==> src/rtl/culsans_pkg.sv <==
// Shared ACE-lite channel types and barrier FSM states for the culsans coherency path.
// Types only, no logic, so there is no latency.
// Backpressure lives in the modules that use these types.
package culsans_pkg;

  localparam int unsigned IdW   = 4;
  localparam int unsigned AddrW = 16;
  localparam int unsigned DataW = 32;
  localparam int unsigned UserW = 1;

  localparam logic [1:0] RESP_OKAY = 2'b00;

  typedef struct packed {
    logic [IdW-1:0]   id;
    logic [AddrW-1:0] addr;
    logic [7:0]       len;
    logic [1:0]       bar;
    logic [UserW-1:0] user;
  } aw_chan_t;

  typedef struct packed {
    logic [IdW-1:0]   id;
    logic [AddrW-1:0] addr;
    logic [7:0]       len;
    logic [1:0]       bar;
    logic [UserW-1:0] user;
  } ar_chan_t;

  typedef struct packed {
    logic [DataW-1:0]   data;
    logic [DataW/8-1:0] strb;
    logic               last;
    logic [UserW-1:0]   user;
  } w_chan_t;

  typedef struct packed {
    logic [IdW-1:0]   id;
    logic [1:0]       resp;
    logic [UserW-1:0] user;
  } b_chan_t;

  typedef struct packed {
    logic [IdW-1:0]   id;
    logic [DataW-1:0] data;
    logic [1:0]       resp;
    logic             last;
    logic [UserW-1:0] user;
  } r_chan_t;

  typedef struct packed {
    aw_chan_t aw;
    logic     aw_valid;
    w_chan_t  w;
    logic     w_valid;
    logic     b_ready;
    ar_chan_t ar;
    logic     ar_valid;
    logic     r_ready;
  } req_t;

  typedef struct packed {
    logic    aw_ready;
    logic    ar_ready;
    logic    w_ready;
    b_chan_t b;
    logic    b_valid;
    r_chan_t r;
    logic    r_valid;
  } resp_t;

  // Write FSM uses the W_* members, read FSM the R_* members.
  typedef enum logic [2:0] {
    W_IDLE, W_DRAIN, W_RESP,
    R_IDLE, R_DRAIN, R_RESP
  } bar_state_e;

endpackage

==> src/rtl/culsans_ostd_counter.sv <==
// Outstanding-transaction up/down counter with full and zero flags.
// Flags reflect the registered count, updated one cycle after inc/dec.
// No backpressure of its own; callers gate inc using full.
module culsans_ostd_counter #(
  parameter int unsigned Max = 8
) (
  input  logic clk,
  input  logic rst,
  input  logic inc,
  input  logic dec,
  output logic full,
  output logic zero
);

  localparam int unsigned CntW = $clog2(Max + 1);

  logic [CntW-1:0] cnt;

  // Count issued minus retired; a simultaneous inc and dec cancel out.
  always_ff @(posedge clk) begin
    if (rst) begin
      cnt <= '0;
    end else if (inc && !dec) begin
      cnt <= cnt + 1'b1;
    end else if (dec && !inc) begin
      cnt <= cnt - 1'b1;
    end
  end

  assign full = (cnt == CntW'(Max));
  assign zero = (cnt == '0);

endmodule

==> src/rtl/culsans_bar_filter.sv <==
// Absorbs ACE barrier AW/AR: drains outstanding normal traffic, then answers locally.
// Normal traffic and W pass through combinationally; local B/R appear 2+ cycles after a barrier.
// Normal AW/AR stall at MaxOutstanding or while a barrier of the same direction is open.
module culsans_bar_filter
  import culsans_pkg::*;
#(
  parameter int unsigned MaxOutstanding = 8
) (
  input  logic  clk_i,
  input  logic  rst_i,
  input  req_t  slv_req_i,
  output resp_t slv_resp_o,
  output req_t  mst_req_o,
  input  resp_t mst_resp_i
);

  bar_state_e     wr_state, rd_state;
  logic [IdW-1:0] wr_bar_id, rd_bar_id;
  logic           wr_full, wr_zero, rd_full, rd_zero;
  logic           aw_is_bar, ar_is_bar;
  logic           wr_idle, wr_resp, rd_idle, rd_resp;
  logic           mst_aw_valid, mst_ar_valid, mst_b_ready, mst_r_ready;
  logic           wr_inc, wr_dec, rd_inc, rd_dec;
  logic           wr_room, rd_room;

  assign aw_is_bar = slv_req_i.aw.bar[0];
  assign ar_is_bar = slv_req_i.ar.bar[0];
  assign wr_idle   = (wr_state == W_IDLE);
  assign wr_resp   = (wr_state == W_RESP);
  assign rd_idle   = (rd_state == R_IDLE);
  assign rd_resp   = (rd_state == R_RESP);

  // While a local beat is offered the downstream channel is held off; it is empty anyway.
  assign mst_b_ready = slv_req_i.b_ready & ~wr_resp;
  assign mst_r_ready = slv_req_i.r_ready & ~rd_resp;
  assign wr_dec      = mst_resp_i.b_valid & mst_b_ready;
  assign rd_dec      = mst_resp_i.r_valid & mst_r_ready & mst_resp_i.r.last;

  // A retirement in the same cycle frees the slot, so a full counter does not stall.
  assign wr_room = ~wr_full | wr_dec;
  assign rd_room = ~rd_full | rd_dec;

  assign mst_aw_valid = slv_req_i.aw_valid & ~aw_is_bar & wr_idle & wr_room;
  assign mst_ar_valid = slv_req_i.ar_valid & ~ar_is_bar & rd_idle & rd_room;
  assign wr_inc       = mst_aw_valid & mst_resp_i.aw_ready;
  assign rd_inc       = mst_ar_valid & mst_resp_i.ar_ready;

  // Downstream request: everything copied, only the handshake bits are filtered.
  always_comb begin
    mst_req_o          = slv_req_i;
    mst_req_o.aw_valid = mst_aw_valid;
    mst_req_o.ar_valid = mst_ar_valid;
    mst_req_o.b_ready  = mst_b_ready;
    mst_req_o.r_ready  = mst_r_ready;
  end

  // Upstream response: pass-through unless a local barrier beat is being offered.
  always_comb begin
    slv_resp_o          = mst_resp_i;
    slv_resp_o.aw_ready = wr_idle & (aw_is_bar | (wr_room & mst_resp_i.aw_ready));
    slv_resp_o.ar_ready = rd_idle & (ar_is_bar | (rd_room & mst_resp_i.ar_ready));
    if (wr_resp) begin
      slv_resp_o.b_valid = 1'b1;
      slv_resp_o.b.id    = wr_bar_id;
      slv_resp_o.b.resp  = RESP_OKAY;
      slv_resp_o.b.user  = '0;
    end
    if (rd_resp) begin
      slv_resp_o.r_valid = 1'b1;
      slv_resp_o.r.id    = rd_bar_id;
      slv_resp_o.r.data  = '0;
      slv_resp_o.r.resp  = RESP_OKAY;
      slv_resp_o.r.last  = 1'b1;
      slv_resp_o.r.user  = '0;
    end
  end

  // Write barrier: capture, wait for all downstream writes to retire, answer locally.
  always_ff @(posedge clk_i) begin
    if (rst_i) begin
      wr_state  <= W_IDLE;
      wr_bar_id <= '0;
    end else begin
      case (wr_state)
        W_IDLE:  if (slv_req_i.aw_valid && aw_is_bar) begin
                   wr_bar_id <= slv_req_i.aw.id;
                   wr_state  <= W_DRAIN;
                 end
        W_DRAIN: if (wr_zero) wr_state <= W_RESP;
        W_RESP:  if (slv_req_i.b_ready) wr_state <= W_IDLE;
        default: wr_state <= W_IDLE;
      endcase
    end
  end

  // Read barrier: same flow as writes, completion is the last R beat.
  always_ff @(posedge clk_i) begin
    if (rst_i) begin
      rd_state  <= R_IDLE;
      rd_bar_id <= '0;
    end else begin
      case (rd_state)
        R_IDLE:  if (slv_req_i.ar_valid && ar_is_bar) begin
                   rd_bar_id <= slv_req_i.ar.id;
                   rd_state  <= R_DRAIN;
                 end
        R_DRAIN: if (rd_zero) rd_state <= R_RESP;
        R_RESP:  if (slv_req_i.r_ready) rd_state <= R_IDLE;
        default: rd_state <= R_IDLE;
      endcase
    end
  end

  culsans_ostd_counter #(.Max(MaxOutstanding)) u_wr_cnt (
    .clk  (clk_i),
    .rst  (rst_i),
    .inc  (wr_inc),
    .dec  (wr_dec),
    .full (wr_full),
    .zero (wr_zero)
  );

  culsans_ostd_counter #(.Max(MaxOutstanding)) u_rd_cnt (
    .clk  (clk_i),
    .rst  (rst_i),
    .inc  (rd_inc),
    .dec  (rd_dec),
    .full (rd_full),
    .zero (rd_zero)
  );

endmodule

==> config.mk <==
export PLATFORM = ihp-sg13g2
export DESIGN_NAME = culsans_bar_filter
export DESIGN_NICKNAME = d
export VERILOG_FILES = /design/src/rtl/culsans_pkg.sv /design/src/rtl/culsans_ostd_counter.sv /design/src/rtl/culsans_bar_filter.sv
export SDC_FILE = /design/constraint.sdc
export NUM_CORES = 1
export LEC_CHECK = 0
export BUFFER_PORTS_ARGS = -buffer_cell sg13g2_buf_2
export CORE_ASPECT_RATIO = 0.5
export CORE_UTILIZATION = 30
export CTS_CLUSTER_DIAMETER = 30
export CTS_CLUSTER_SIZE = 7
export DETAILED_ROUTE_END_ITERATION = 7
export HOLD_SLACK_MARGIN = 0.1
export PLACE_DENSITY = 0.86
export SYNTH_ARGS = -nofsm -noshare
export SYNTH_HDL_FRONTEND = slang
export SYNTH_SLANG_ARGS = --single-unit
==> constraint.sdc <==
create_clock -name clk_i -period 1.05 [get_ports clk_i]
set_input_delay 0.1575 -clock clk_i [delete_from_list [all_inputs] [get_ports clk_i]]
set_output_delay 0.1575 -clock clk_i [all_outputs]
set_load 0.01 [all_outputs]
== Word-level counts from Yosys, hierarchy flattened ==
Index checks and enable logic that the tools add are counted.

* Register bits: 22
* Input bits: 159
* Word-level logic and storage cells: 83

* Add/subtract/negate cells: 4
* Equality and inequality tests: 13
* Multiplexer cells: 14
* Bitwise operators: 27
* Reduce and logical (&&, ||, !) cells: 19

{| class="wikitable"
|+ Operators by type and width
! kind !! number
|-
| 41-bit 2-to-1 mux || 1
|-
| 3-bit 2-to-1 mux || 6
|-
| 3-bit one-hot mux with 3 select lines || 2
|-
| 1-bit AND || 17
|-
| 4-bit 2-to-1 mux || 4
|-
| 4-bit by 1-bit adder with 4-bit output (second input constant) || 2
|-
| 4-bit equality test (second input constant) || 2
|-
| 4-bit logical NOT || 2
|-
| 8-bit 2-to-1 mux || 1
|-
| 4-bit by 1-bit subtractor with 4-bit output (second input constant) || 2
|-
| 3-bit by 2-bit equality test with 1-bit output (second input constant) || 2
|-
| 3-bit equality test (second input constant) || 2
|-
| 1-bit logical AND || 6
|-
| 2-bit by 1-bit != test with 1-bit output (second input constant) || 3
|-
| 2-bit != test (second input constant) || 3
|-
| 1-bit NOT || 6
|-
| 3-bit AND reduction || 2
|-
| 1-bit logical NOT || 4
|-
| 1-bit bitwise OR || 4
|-
| 2-bit AND reduction || 2
|-
| 2-bit nonzero test || 2
|-
| 3-bit by 1-bit equality test with 1-bit output (second input constant) || 1
|-
| 3-bit logical NOT || 1
|}

== Depth between registers and ports, before layout ==
Gate-level depths: netlist of run 1.

* Depth after elaboration: 12
* Mapped depth: 6
* Depth with buffers taken out: 5

== Hierarchy ==
From an unflattened synthesis of run 1, not the netlist that was laid out.

* Cell total of the unflattened synthesis: 300
* Area, all modules: 3606.9 sq um

{| class="wikitable"
|+ Modules (own cells, without submodules)
! module !! times used !! cells each !! area each (sq um) !! seq. area each (sq um)
|-
| culsans_bar_filter || 1 || 248 || 2736.1 || 636.9
|-
| culsans_ostd_counter || 2 || 26 || 435.4 || 196.0
|}

== Worst setup path after synthesis of run 1 ==
Ideal clock, no wire load.

* Path kind: register -> register
* Start point: register rd_state[0]
* End point: register u_rd_cnt.cnt[1]
* Arrival: 933 ps
* Required time: 928 ps
* Slack: -5 ps
* Stages on the path, launching flop included: 6
* Path buffers: 0
* Period minus slack after synthesis: 1055 ps
* Cells stage by stage: dfrbpq_1 > nand3b_1 > nor3_2 > and3_2 > mux2_1 > mux2_1

* Longest elaborated chain between the ends: 11
* Elaborated cells between the ends (all ways): 16
* Classes of those cells: 2 x eq/ne; 1 x mux; 8 x bitwise; 5 x reduce/logical

{| class="wikitable"
|+ Ends and longest elaborated chain
! item !! RTL line !! source
|-
| start, declared || culsans_bar_filter.sv:17 || <nowiki>bar_state_e wr_state, rd_state;</nowiki>
|-
| start signal, assigned || culsans_bar_filter.sv:99 || <nowiki>rd_state <= R_IDLE;</nowiki>
|-
| start signal, assigned || culsans_bar_filter.sv:105 || <nowiki>rd_state <= R_DRAIN;</nowiki>
|-
| start signal, assigned || culsans_bar_filter.sv:107 || <nowiki>R_DRAIN: if (rd_zero) rd_state <= R_RESP;</nowiki>
|-
| 3-bit equality test || culsans_bar_filter.sv:31 || <nowiki>assign rd_resp = (rd_state == R_RESP);</nowiki>
|-
| 1-bit NOT || culsans_bar_filter.sv:35 || <nowiki>assign mst_r_ready = slv_req_i.r_ready & ~rd_resp;</nowiki>
|-
| 1-bit AND || culsans_bar_filter.sv:35 ||
|-
| 1-bit AND (2 in a row) || culsans_bar_filter.sv:37 || <nowiki>assign rd_dec = mst_resp_i.r_valid & mst_r_ready & mst_resp_i.r.last;</nowiki>
|-
| 1-bit bitwise OR || culsans_bar_filter.sv:41 || <nowiki>assign rd_room = ~rd_full | rd_dec;</nowiki>
|-
| 1-bit AND || culsans_bar_filter.sv:44 || <nowiki>assign mst_ar_valid = slv_req_i.ar_valid & ~ar_is_bar & rd_idle & rd_room;</nowiki>
|-
| 1-bit AND || culsans_bar_filter.sv:46 || <nowiki>assign rd_inc = mst_ar_valid & mst_resp_i.ar_ready;</nowiki>
|-
| 1-bit logical NOT || culsans_ostd_counter.sv:25 || <nowiki>end else if (dec && !inc) begin</nowiki>
|-
| 1-bit logical AND || culsans_ostd_counter.sv:25 ||
|-
| 2-bit nonzero test (no source line) || n/a ||
|-
| end signal, assigned || culsans_ostd_counter.sv:24 || <nowiki>cnt <= cnt + 1'b1;</nowiki>
|-
| end signal, assigned || culsans_ostd_counter.sv:26 || <nowiki>cnt <= cnt - 1'b1;</nowiki>
|-
| end, declared || culsans_ostd_counter.sv:17 || <nowiki>logic [CntW-1:0] cnt;</nowiki>
|}

Parallel ways exist; a longest one is shown, timed or not.
A chain may end at the register's enable or synchronous reset.

==> results of run 1 <==
[per-stage QoR]
stage / std cells / setup slack [ns] / hold WS [ns]
floorplan: 317 / -0.004744 / 0.2633
global placement: 358 / 0.0004042 / 0.2862
detailed placement: 358 / -0.004107 / 0.2937
CTS: 382 / -0.05871 / 0.1952
global route: 382 / -0.1932 / 0.1961
finish: 382 / -0.08679 / 0.2008
[worst max-delay path by stage]
stage	from	endpoint	slack, ns	cells past startpoint
after floorplan	rd_state[0]	u_rd_cnt.cnt[1]	-0.005	5
after global placement	rd_state[2]	u_rd_cnt.cnt[1]	0.0004	5
after detailed placement	rd_state[1]	slv_resp_o[35]	-0.004	6
after CTS	rd_state[1]	slv_resp_o[50]	-0.06	7
after global routing	u_rd_cnt.cnt[1]	slv_resp_o[50]	-0.19	6
final	u_rd_cnt.cnt[2]	slv_resp_o[50]	-0.09	6
[sequential cells by signal, indices dropped and copies added, names as in the netlist]
| register | cells |
|---|---|
| rd_bar_id | 4 |
| rd_state | 3 |
| u_rd_cnt.cnt | 4 |
| u_wr_cnt.cnt | 4 |
| wr_bar_id | 4 |
| wr_state | 2 |
[cells by family (layout without fill, tap and decap cells)]
group / after synthesis / count (layout) / share of synthesized area (%)
buffers and inverters: 122 / 187 / 25.39
AND/OR/NAND/NOR: 111 / 111 / 28.28
flip-flops: 21 / 21 / 29.32
AO/OA/AOI/OAI: 20 / 20 / 5.633
multiplexers: 20 / 20 / 10.34
XOR/XNOR: 2 / 2 / 0.8273
other: 1 / 21 / 0.2068
[area by class of cell]
| class | instances | area, um2 | area share (%) |
|---|---|---|---|
| flip-flops and latches | 21 | 1038 | 21.91 |
| clock buffers | 5 | 117.9 | 2.489 |
| repair buffers | 173 | 1709 | 36.08 |
| multi-input cells | 153 | 1671 | 35.27 |
| inverters | 6 | 32.66 | 0.6894 |
| tie cells | 21 | 152.4 | 3.217 |
| clock inverters | 3 | 16.33 | 0.3447 |
[critical path: cells and delay by family, from the launching register on]
family                 cells  cell delay, ns
AND/OR/NAND/NOR            4            0.45
buffers and inverters      1            0.08
AO/OA/AOI/OAI              1            0.11
flip-flops                 1            0.20
[what timing repair did]
item	in CTS	in global routing
pin swaps	27	28
hold buffers	0	0
resized for setup	24	31
setup endpoints to repair	49	65
setup buffers	16	5
[cell usage in the layout, fill, tap and decap left out, types with 7 or more instances in the layout]
cell type,Yosys,final
inv_1,6,9
buf_8,1,12
nand2_1,14,13
tiehi,1,21
nor2_1,14,12
nor2b_1,13,13
buf_2,0,137
mux2_1,20,20
buf_1,115,25
a21oi_2,1,8
dfrbpq_1,21,16
and2_1,45,43
a21oi_1,14,7
[metal layers]
| metal | share of wire (%) | global-route usage, % | vias up | wire [um] |
|---|---|---|---|---|
| Metal5 | 0 | 0 | - | 0 |
| Metal4 | 4.1 | 0.9251 | 0 | 417 |
| Metal3 | 45 | 10.32 | 55 | 4664 |
| Metal2 | 51 | 14.05 | 896 | 5204 |
| Metal1 | - | - | 1006 | - |
[where the power goes]
group	internal, mW	switching, mW
clock network	0.359	0.210
logic	0.316	0.246
registers	1.15	0.0296
==> summary.txt, run 1 <==
Outcome
  • Status: finished with violations
  • Failing checks: negative setup slack

Yosys
  • Synth Cell Area: 3509 um2
  • Yosys top cell by area: dfrbpq_1
  • Post-Syn Instances: 297
  • Post-synth cell types: 27
  • Sequential area share after synthesis: 29.32%
  • Top cell type's share of synthesized area: 29.32%
  • Top post-synthesis cells by area: dfrbpq_1 (29%), buf_1 (24%), and2_1 (12%)
  • Top-count cell post-synth: buf_1
  • Most used DFF post-synth: dfrbpq_1
  • Post-synth top cells: buf_1 (115), and2_1 (45), dfrbpq_1 (21), mux2_1 (20)
  • #FFs+latches synth: 21
  • Avg Cell Area, Syn: 11.81 um2
  • Ys Warns: 1

CTS
  • Worst-Skew Late Latency: 0.14 ns
  • Root Buffer: buf_8
  • Clock Pin Slew Worst Setup and Hold Paths: 0.03 ns
  • Num CTS Buffers: 5
  • TritonCTS Sinks: 21
  • TritonCTS clock tree: done
  • Max Root-Sink Buffers: 2
  • Max H-tree Level: 2

Worst hold path
  • Hold Crit Endpoint: rd_bar_id[0]
  • Hold depth: 3
  • Min-delay worst type: in -> reg
  • Hold Path Origin: slv_req_i[29]

Power and ir drop
  • Pwr dens: 488.3 nW/um2
  • Pleak: 421.4 nW
  • Design Power: 2.313 mW
  • Worst vdd ir: 0.003969 V

Setup path
  • Worst path slowest cell: dfrbpq_1
  • R2R Setup Slk: -0.04 ns
  • Worst Path Required: 0.89 ns
  • WP data arrival: 0.98 ns
  • Reg2reg start: rd_state[1]
  • CP peak stage delay: 0.20 ns
  • CP Class: reg -> out
  • Startpoint class of the critical path: register
  • Critical path fanouts, max: 4
  • Worst Reg-to-Reg Cells: 6
  • Worst r2r dst: u_rd_cnt.cnt[1]
  • Setup crit end kind: output pin
  • Crit path cell chain: nor3_2 > nand2_1 > nand2b_1 > a21oi_2 > nor2_2 > buf_2

Final layout
  • Fillers: 690
  • Final core utilization: 43.21%
  • Fin nets: 540
  • Post-Layout Inst Area: 4737 um2
  • Share of layout cells above drive strength 1: 47.38%
  • Ant. Diodes: 0
  • Layout area overhead: 35.01%

Floorplan
  • Die area: 20,950 um2
  • Row count: 19
  • # IOs: 316
  • Die Width: 188.0 um
  • Core area: 10,960 um2
  • TAP cells: 0
  • Initial core utilization: 32.01%
  • Die Y: 111.5 um

STA
  • RSZ-0062 raised after global routing: yes
  • Relative slew slack: 94.45%
  • Max Fclk: 879.7 MHz
  • Final Max Slew Viols: 0
  • Final Critical Period: 1.137 ns
  • Final period utilization: 108.3%
  • Final Skew: 0.001125 ns
  • Max-fanout violation count: 0
  • Final setup violation count: 35
  • Slew at the pin closest to its max-slew limit: 0.1391 ns
  • Final hold vios: 0
  • Final TNS setup: -0.5220 ns
  • Final worst setup slack: -0.08679 ns

Drt
  • Via Count: 1,957
  • Post-route ant nets: 0
  • Pre-antenna DRT Iters: 4
  • Drt drc: 0
  • Avg Vias per Cell: 5.123
  • DRT Wirelength: 10.29 mm
  • Initial DRC count: 110
  • Routed len/inst: 26.93 um

Global route
  • First-pass GRT wire length: 14.67 mm
  • Largest net degree at the start of global routing: 9
  • Antenna violations before repair: 0
  • Global Route Usage Sum: 6.175%
  • Gr ovfl total: 0
  • Number of global-route vias before repair: 2,108

Job
  • Max_cap viols: 0

Placed design
  • DP Area: 4173 um2
  • I/O Buffers: 131
  • GPL Wtd Cong: 0.5605
  • Hpwl dp: 8.410 mm
(Power assumes the default switching activity.)
==> run 2, diff against run 1 <==
- CELL_PAD_IN_SITES_DETAIL_PLACEMENT: default -> 2
- CELL_PAD_IN_SITES_GLOBAL_PLACEMENT: default -> 2
- CORE_UTILIZATION: 30 -> 13
- GPL_ROUTABILITY_DRIVEN: default -> 0
- PLACE_DENSITY: 0.86 -> 0.85
- SLEW_MARGIN: default -> 10
==> run 2 against run 1 <==
Effect of this change:
- the run still ends with negative setup slack unresolved
- worst hold slack got worse by 0.0069 ns
- sequential power about the same
- highest routed layer unchanged
- clock skew about the same
==> summary.txt, run 2 (synthesis results as in run 1) <==
Placed design
  • Inst Count DP: 355 (-0.84%)
  • I/O Buffers: 131 (unchanged)
  • Hpwl dp: 9.991 mm (+19%)

Global route
  • Gr ovfl total: 0 (unchanged)
  • Number of global-route vias before repair: 2,152 (+2.1%)
  • Antenna violations before repair: 0 (unchanged)
  • First-pass GRT wire length: 16.50 mm (+12%)
  • Global Route Usage Sum: 3.609% (-2.6 points)
  • Largest net degree at the start of global routing: 9 (unchanged)

Floorplan
  • Core area: 26,290 um2 (+140%)
  • # IOs: 316 (unchanged)
  • TAP cells: 0 (unchanged)
  • Die area: 40,420 um2 (+93%)
  • Die Y: 151.2 um (+36%)
  • Initial core utilization: 13.35% (-19 points)
  • Die Width: 267.3 um (+42%)
  • Row count: 30 (+11)

Drt
  • DRT Wirelength: 11.87 mm (+15%)
  • Post-route ant nets: 0 (unchanged)
  • Via Count: 1,937 (-1.0%)
  • Drt drc: 0 (unchanged)
  • Routed len/inst: 30.82 um (+14%)
  • Initial DRC count: 70 (-36%)
  • Pre-antenna DRT Iters: 4 (unchanged)
  • Avg Vias per Cell: 5.031 (-1.8%)

Setup path
  • CP peak stage delay: 0.19 ns (about the same)
  • Critical path fanouts, max: 3 (-1)
  • Worst path slowest cell: dfrbpq_2
  • Worst r2r dst: u_rd_cnt.cnt[1]
  • R2R Setup Slk: -0.06 ns (-0.02 ns)
  • Crit path cell chain: nand3b_1 > nand4_1 > buf_1 > nand2b_1 > a21oi_2 > nor2_2 > buf_2
  • Setup crit end kind: output pin
  • Startpoint class of the critical path: register
  • CP Class: reg -> out
  • Worst Reg-to-Reg Cells: 5 (-1)
  • Reg2reg start: rd_state[2]
  • WP data arrival: 0.95 ns (-0.03 ns)
  • Worst Path Required: 0.89 ns (about the same)

STA
  • Final setup violation count: 43 (+23%)
  • Max Fclk: 903.4 MHz (+2.7%)
  • Final period utilization: 105.4% (-2.8 points)
  • Max-fanout violation count: 0 (unchanged)
  • Final Critical Period: 1.107 ns (-0.02981 ns)
  • Final Skew: 0.0007408 ns (-0.0003843 ns)
  • Final worst setup slack: -0.05698 ns (+0.02981 ns)
  • RSZ-0062 raised after global routing: yes
  • Final Max Slew Viols: 0 (unchanged)
  • Final hold vios: 0 (unchanged)
  • Slew at the pin closest to its max-slew limit: 0.1681 ns (+0.02903 ns)
  • Relative slew slack: 93.29% (-1.2 points)

Final layout
  • Finished Layout Cells: 385 (+0.79%)
  • Sequential cell area: 1040 um2 (+0.17%)
  • Fillers: 1,980 (+190%)
  • Most frequent cells in the layout: buf_2 (137), and2_1 (44), buf_1 (27)
  • Commonest non-fill, non-tap cell in the layout: buf_2
  • Layout area overhead: 37.54%
  • Area of the multi-input gates: 1686 um2 (+0.87%)
  • Fin nets: 543 (+0.56%)
  • Ant. Diodes: 0 (unchanged)
  • Share of layout cells above drive strength 1: 48.57% (+1.2 points)

Worst hold path
  • Hold depth: 3 (unchanged)
  • Hold Path Origin: slv_req_i[30]
  • Min-delay worst type: in -> reg
  • Hold Crit Endpoint: rd_bar_id[1]

Power and ir drop
  • Design Power: 2.370 mW (+2.5%)
  • Pleak: 1360 nW (+220%)
  • Pwr dens: 491.1 nW/um2 (+0.59%)
  • Worst vdd ir: 0.004523 V (+14%)

Job
  • Max_cap viols: 0 (unchanged)

CTS
  • TritonCTS clock tree: done
  • Root Buffer: buf_8
  • Worst-Skew Late Latency: 0.14 ns (about the same)
  • Max Root-Sink Buffers: 2 (unchanged)
  • Max H-tree Level: 2 (unchanged)
  • Clock Pin Slew Worst Setup and Hold Paths: 0.03 ns (about the same)
  • Num CTS Buffers: 5 (unchanged)
  • TritonCTS Sinks: 21 (unchanged)

Outcome
  • Status: finished with violations
  • Failing checks: negative setup slack
[run 2: cell type report]
cell class	instances	area share, %
timing repair buffer	176	36.92
multi-input combinational	153	34.92
sequential	21	21.54
clock inverter	3	0.3383
inverter	6	0.6767
tie	21	3.158
clock buffer	5	2.444
[run 2: worst max-delay path by stage]
stage                start              end  slack [ns]  cells after the start
3_3_place_gp   rd_state[1]   slv_resp_o[20]      -0.009                      6
4_1_cts        rd_state[1]   slv_resp_o[50]       -0.05                      7
5_1_grt        wr_state[0]  u_wr_cnt.cnt[0]       -0.14                     10
3_5_place_dp   rd_state[1]   slv_resp_o[25]       -0.07                      6
2_1_floorplan  rd_state[0]  u_rd_cnt.cnt[1]      -0.005                      5
6_report       rd_state[1]   slv_resp_o[50]       -0.06                      7
[run 2: what timing repair did]
item	in CTS	in global routing
gates cloned	0	0
setup endpoints to repair	59	72
resized for setup	36	21
hold buffers	0	0
endpoints found under the hold margin	0	0
setup buffers	20	6
pin swaps	37	11
[run 2: metal layers]
layer | up-vias | GRT usage, % | wire [um]
Metal1 | 1009 | - | -
Metal2 | 920 | 10.96 | 8172
Metal3 | 8 | 4.406 | 3672
Metal4 | 0 | 0.01129 | 21
Metal5 | - | 0 | 0
[run 2: where the power goes]
group / internal [mW] / switching, mW / total [mW]
clock network: 0.360 / 0.233 / 0.595
registers: 1.15 / 0.0305 / 1.18
logic: 0.328 / 0.265 / 0.593
total: 1.84 / 0.529 / 2.37
[run 2: through the flow]
stage	instance area, um2	util (%)	hold slack, ns	worst slack [ns]	setup TNS (ns)
global placement	4159	15.82	0.2884	-0.008981	-0.01733
finish	4826	18.36	0.1940	-0.05698	-1.108
detailed placement	4159	15.82	0.2950	-0.06957	-1.323
global route	4826	18.36	0.1884	-0.1427	-5.253
floorplan	3654	-	0.2633	-0.004744	-0.004744
CTS	4696	17.86	0.1813	-0.04621	-1.018
[run 2: worst max-delay path, delay by kind of cell, from the launching register on]
family,cells,cell delay (ns)
AO/OA/AOI/OAI,1,0.07
buffers and inverters,2,0.20
flip-flops,1,0.19
AND/OR/NAND/NOR,4,0.35
==> run 3, diff against run 2 <==
--- a/config.mk
+++ b/config.mk
@@ -6,4 +6,5 @@
 export NUM_CORES = 1
 export LEC_CHECK = 0
+export ABC_AREA = 1
 export BUFFER_PORTS_ARGS = -buffer_cell sg13g2_buf_2
 export CELL_PAD_IN_SITES_DETAIL_PLACEMENT = 2
@@ -15,6 +16,5 @@
 export DETAILED_ROUTE_END_ITERATION = 7
 export GPL_ROUTABILITY_DRIVEN = 0
-export HOLD_SLACK_MARGIN = 0.1
-export PLACE_DENSITY = 0.85
+export PLACE_DENSITY = 0.87
 export SLEW_MARGIN = 10
 export SYNTH_ARGS = -nofsm -noshare
==> constraint.sdc (replaced) <==
create_clock -name clk_i -period 1.05 [get_ports clk_i]
set_input_delay 0.1575 -clock clk_i [delete_from_list [all_inputs] [get_ports clk_i]]
set_output_delay 0.1575 -clock clk_i [all_outputs]
set_load 0.02 [all_outputs]
==> run 3 against run 2 <==
Effect of this change:
- the flow still finishes with violations (negative setup slack)
- cell count grew 20%
- global-route usage grew 0.79 points
- via count grew 23%
- sequential cell count is the same
- non-clock buffer count grew 42
==> summary.txt, run 3 <==
Setup path
  • Startpoint class of the critical path: register
  • Critical path fanouts, max: 5 (+2)
  • CP Class: reg -> reg
  • Worst Path Required: 1.07 ns (+0.18 ns)
  • Worst path slowest cell: dfrbpq_2
  • Crit path cell chain: inv_2 > nand3_1 > nand3_1 > buf_2 > nand4_1 > buf_2 > nand2_2 > buf_1 > nand2b_1 > xnor2_1 > a21oi_2
  • Setup crit end kind: register
  • CP peak stage delay: 0.19 ns (about the same)
  • WP data arrival: 1.32 ns (+0.37 ns)

Global route
  • Largest net degree at the start of global routing: 9 (unchanged)
  • First-pass GRT wire length: 19.95 mm (+21%)
  • Metal2 Use GR: 12.64% (+1.7 points)
  • Top Usage Layer GRT: Metal2
  • Global Route Usage Sum: 4.396% (+0.79 points)
  • Metal4 usage: 0.01113% (-0.00016 points)
  • Gr ovfl total: 0 (unchanged)
  • Number of global-route vias before repair: 2,564 (+19%)
  • Antenna violations before repair: 0 (unchanged)
  • Metal3 Use GR: 5.544% (+1.1 points)

Yosys
  • Ys Warns: 1 (unchanged)
  • Yosys top cell by area: dfrbpq_1
  • Top-count cell post-synth: buf_1
  • Top post-synthesis cells by area: dfrbpq_1 (30%), buf_1 (24%), nor2b_1 (11%)
  • Post-Syn Instances: 329 (+11%)
  • #FFs+latches synth: 21 (unchanged)
  • Sequential area share after synthesis: 29.56% (+0.24 points)
  • Synth Cell Area: 3480 um2 (-0.83%)
  • Most used DFF post-synth: dfrbpq_1
  • Post-synth top cells: buf_1 (114), nor2b_1 (42), inv_1 (32), nand2_1 (30), o21ai_1 (27)
  • Top cell type's share of synthesized area: 29.56% (+0.24 points)
  • Post-synth cell types: 24 (-11%)
  • Avg Cell Area, Syn: 10.58 um2 (-10%)

Final layout
  • Share of layout cells above drive strength 1: 50.98% (+2.4 points)
  • Commonest non-fill, non-tap cell in the layout: buf_2
  • Layout area overhead: 72.78%
  • Ant. Diodes: 0 (unchanged)
  • Fin nets: 619 (+14%)
  • Most frequent cells in the layout: buf_2 (102), buf_1 (61), buf_8 (50)

Outcome
  • Status: finished with violations
  • Failing checks: negative setup slack

CTS
  • Root Buffer: buf_8
  • TritonCTS clock tree: done
  • TritonCTS Sinks: 21 (unchanged)
  • Max H-tree Level: 2 (unchanged)
  • Hold buffer count at cts: 0 (unchanged)
  • Max Root-Sink Buffers: 2 (unchanged)
  • Clock Pin Slew Worst Setup and Hold Paths: 0.03 ns (about the same)
  • Num CTS Buffers: 5 (unchanged)
  • Worst-Skew Late Latency: 0.14 ns (about the same)

Placed design
  • Hpwl dp: 11.40 mm (+14%)
  • I/O Buffers: 131 (unchanged)

STA
  • Final worst setup slack: -0.2566 ns (-0.1996 ns)
  • Final TNS setup: -8.953 ns (-7.845 ns)
  • Final Max Slew Viols: 0 (unchanged)
  • Max Fclk: 765.3 MHz (-15%)
  • Final Critical Period: 1.307 ns (+0.1996 ns)
  • Max-fanout violation count: 0 (unchanged)
  • Slew at the pin closest to its max-slew limit: 0.2182 ns (+0.05003 ns)
  • Final Skew: 0.001796 ns (+0.001055 ns)
  • Final setup violation count: 57 (+33%)
  • Relative slew slack: 91.30% (-2.0 points)
  • Final hold vios: 0 (unchanged)
  • RSZ-0062 raised after global routing: yes
  • Final period utilization: 124.4% (+19 points)

Floorplan
  • Die Width: 266.4 um (-0.36%)
  • Initial core utilization: 13.29% (-0.055 points)
  • TAP cells: 0 (unchanged)
  • Die Y: 150.7 um (-0.32%)
  • Core area: 26,180 um2 (-0.41%)
  • # IOs: 316 (unchanged)
  • Row count: 30 (unchanged)
  • Die area: 40,140 um2 (-0.68%)

Drt
  • Pre-antenna DRT Iters: 4 (unchanged)
  • Post-route ant nets: 0 (unchanged)
  • Via Count: 2,383 (+23%)
  • Routed len/inst: 33.71 um (+9.4%)
  • Initial DRC count: 89 (+27%)
  • Drt drc: 0 (unchanged)
  • DRT Wirelength: 15.54 mm (+31%)
  • Avg Vias per Cell: 5.169 (+2.7%)

Power and ir drop
  • Pleak: 1312 nW (-3.6%)
  • Pwr dens: 615.3 nW/um2 (+25%)
  • Design Power: 3.700 mW (+56%)
  • Worst vdd ir: 0.006831 V (+51%)

Worst hold path
  • Min-delay worst type: in -> reg

Job
  • Max_cap viols: 0 (unchanged)
## run 3: timing repair
item | 4_1_cts | 5_1_grt
endpoints found under the hold margin | 0 | 0
pin swaps | 11 | 18
endpoints found under the setup margin | 62 | 71
resized for setup | 69 | 86
setup buffers | 27 | 22
## run 3: power breakdown
group | total (mW) | switching [mW] | internal (mW)
registers | 1.31 | 0.0485 | 1.26
logic | 1.80 | 0.852 | 0.951
clock network | 0.590 | 0.229 | 0.360
total | 3.70 | 1.13 | 2.57
## run 3: final timing paths
path                     start               to  slack, ns  cells past startpoint
setup / recovery   rd_state[1]  u_rd_cnt.cnt[1]      -0.26                     11
hold / removal           rst_i      wr_state[0]       0.19                      2
setup reg to reg   rd_state[1]  u_rd_cnt.cnt[1]      -0.26                     11
hold reg to reg   rd_bar_id[1]     rd_bar_id[1]       0.30                      2
## run 3: worst max-delay path: cells and delay by family (launching register included)
kind,cells,cell delay [ns]
compound gates,1,0.07
xor+xnor,1,0.14
buf+inv,4,0.33
flops,1,0.19
simple gates,5,0.46
## run 3: cell families (layout without fill, tap and decap cells)
kind of cell,Yosys count,count (layout),synth area share [%]
AO/OA/AOI/OAI,47,47,12.41
XOR/XNOR,5,5,2.086
buffers and inverters,147,259,28.99
flip-flops,21,21,29.56
other,1,21,0.2086
AND/OR/NAND/NOR,108,108,26.75
## run 3: cell type report
| class | count | area, um2 |
|---|---|---|
| timing repair buffer | 218 | 2821 |
| tie | 21 | 152.4 |
| clock inverter | 3 | 16.33 |
| fill | 1922 | 20170 |
| inverter | 33 | 212.3 |
| sequential | 21 | 1036 |
| clock buffer | 5 | 117.9 |
| multi-input combinational | 160 | 1657 |
## run 3: per-layer routing
layer / wire (um) / up-vias
Metal5: 189 / -
Metal4: 286 / 6
Metal3: 4826 / 30
Metal2: 10240 / 1172
Metal1: - / 1175
## run 3: per-stage QoR
| stage | setup slack [ns] | hold slack, ns | instances | area, um2 | util (%) |
|---|---|---|---|---|---|
| after CTS | -0.1891 | 0.1664 | 453 | 5298 | 20.24 |
| after global placement | -0.1194 | 0.2951 | 421 | 4465 | 17.05 |
| after floorplan | -0.1356 | 0.2102 | 349 | 3632 | - |
| after global routing | -0.3758 | 0.1938 | 461 | 6013 | 22.97 |
| final | -0.2566 | 0.1891 | 461 | 6013 | 22.97 |
| after detailed placement | -0.1921 | 0.2928 | 421 | 4465 | 17.05 |
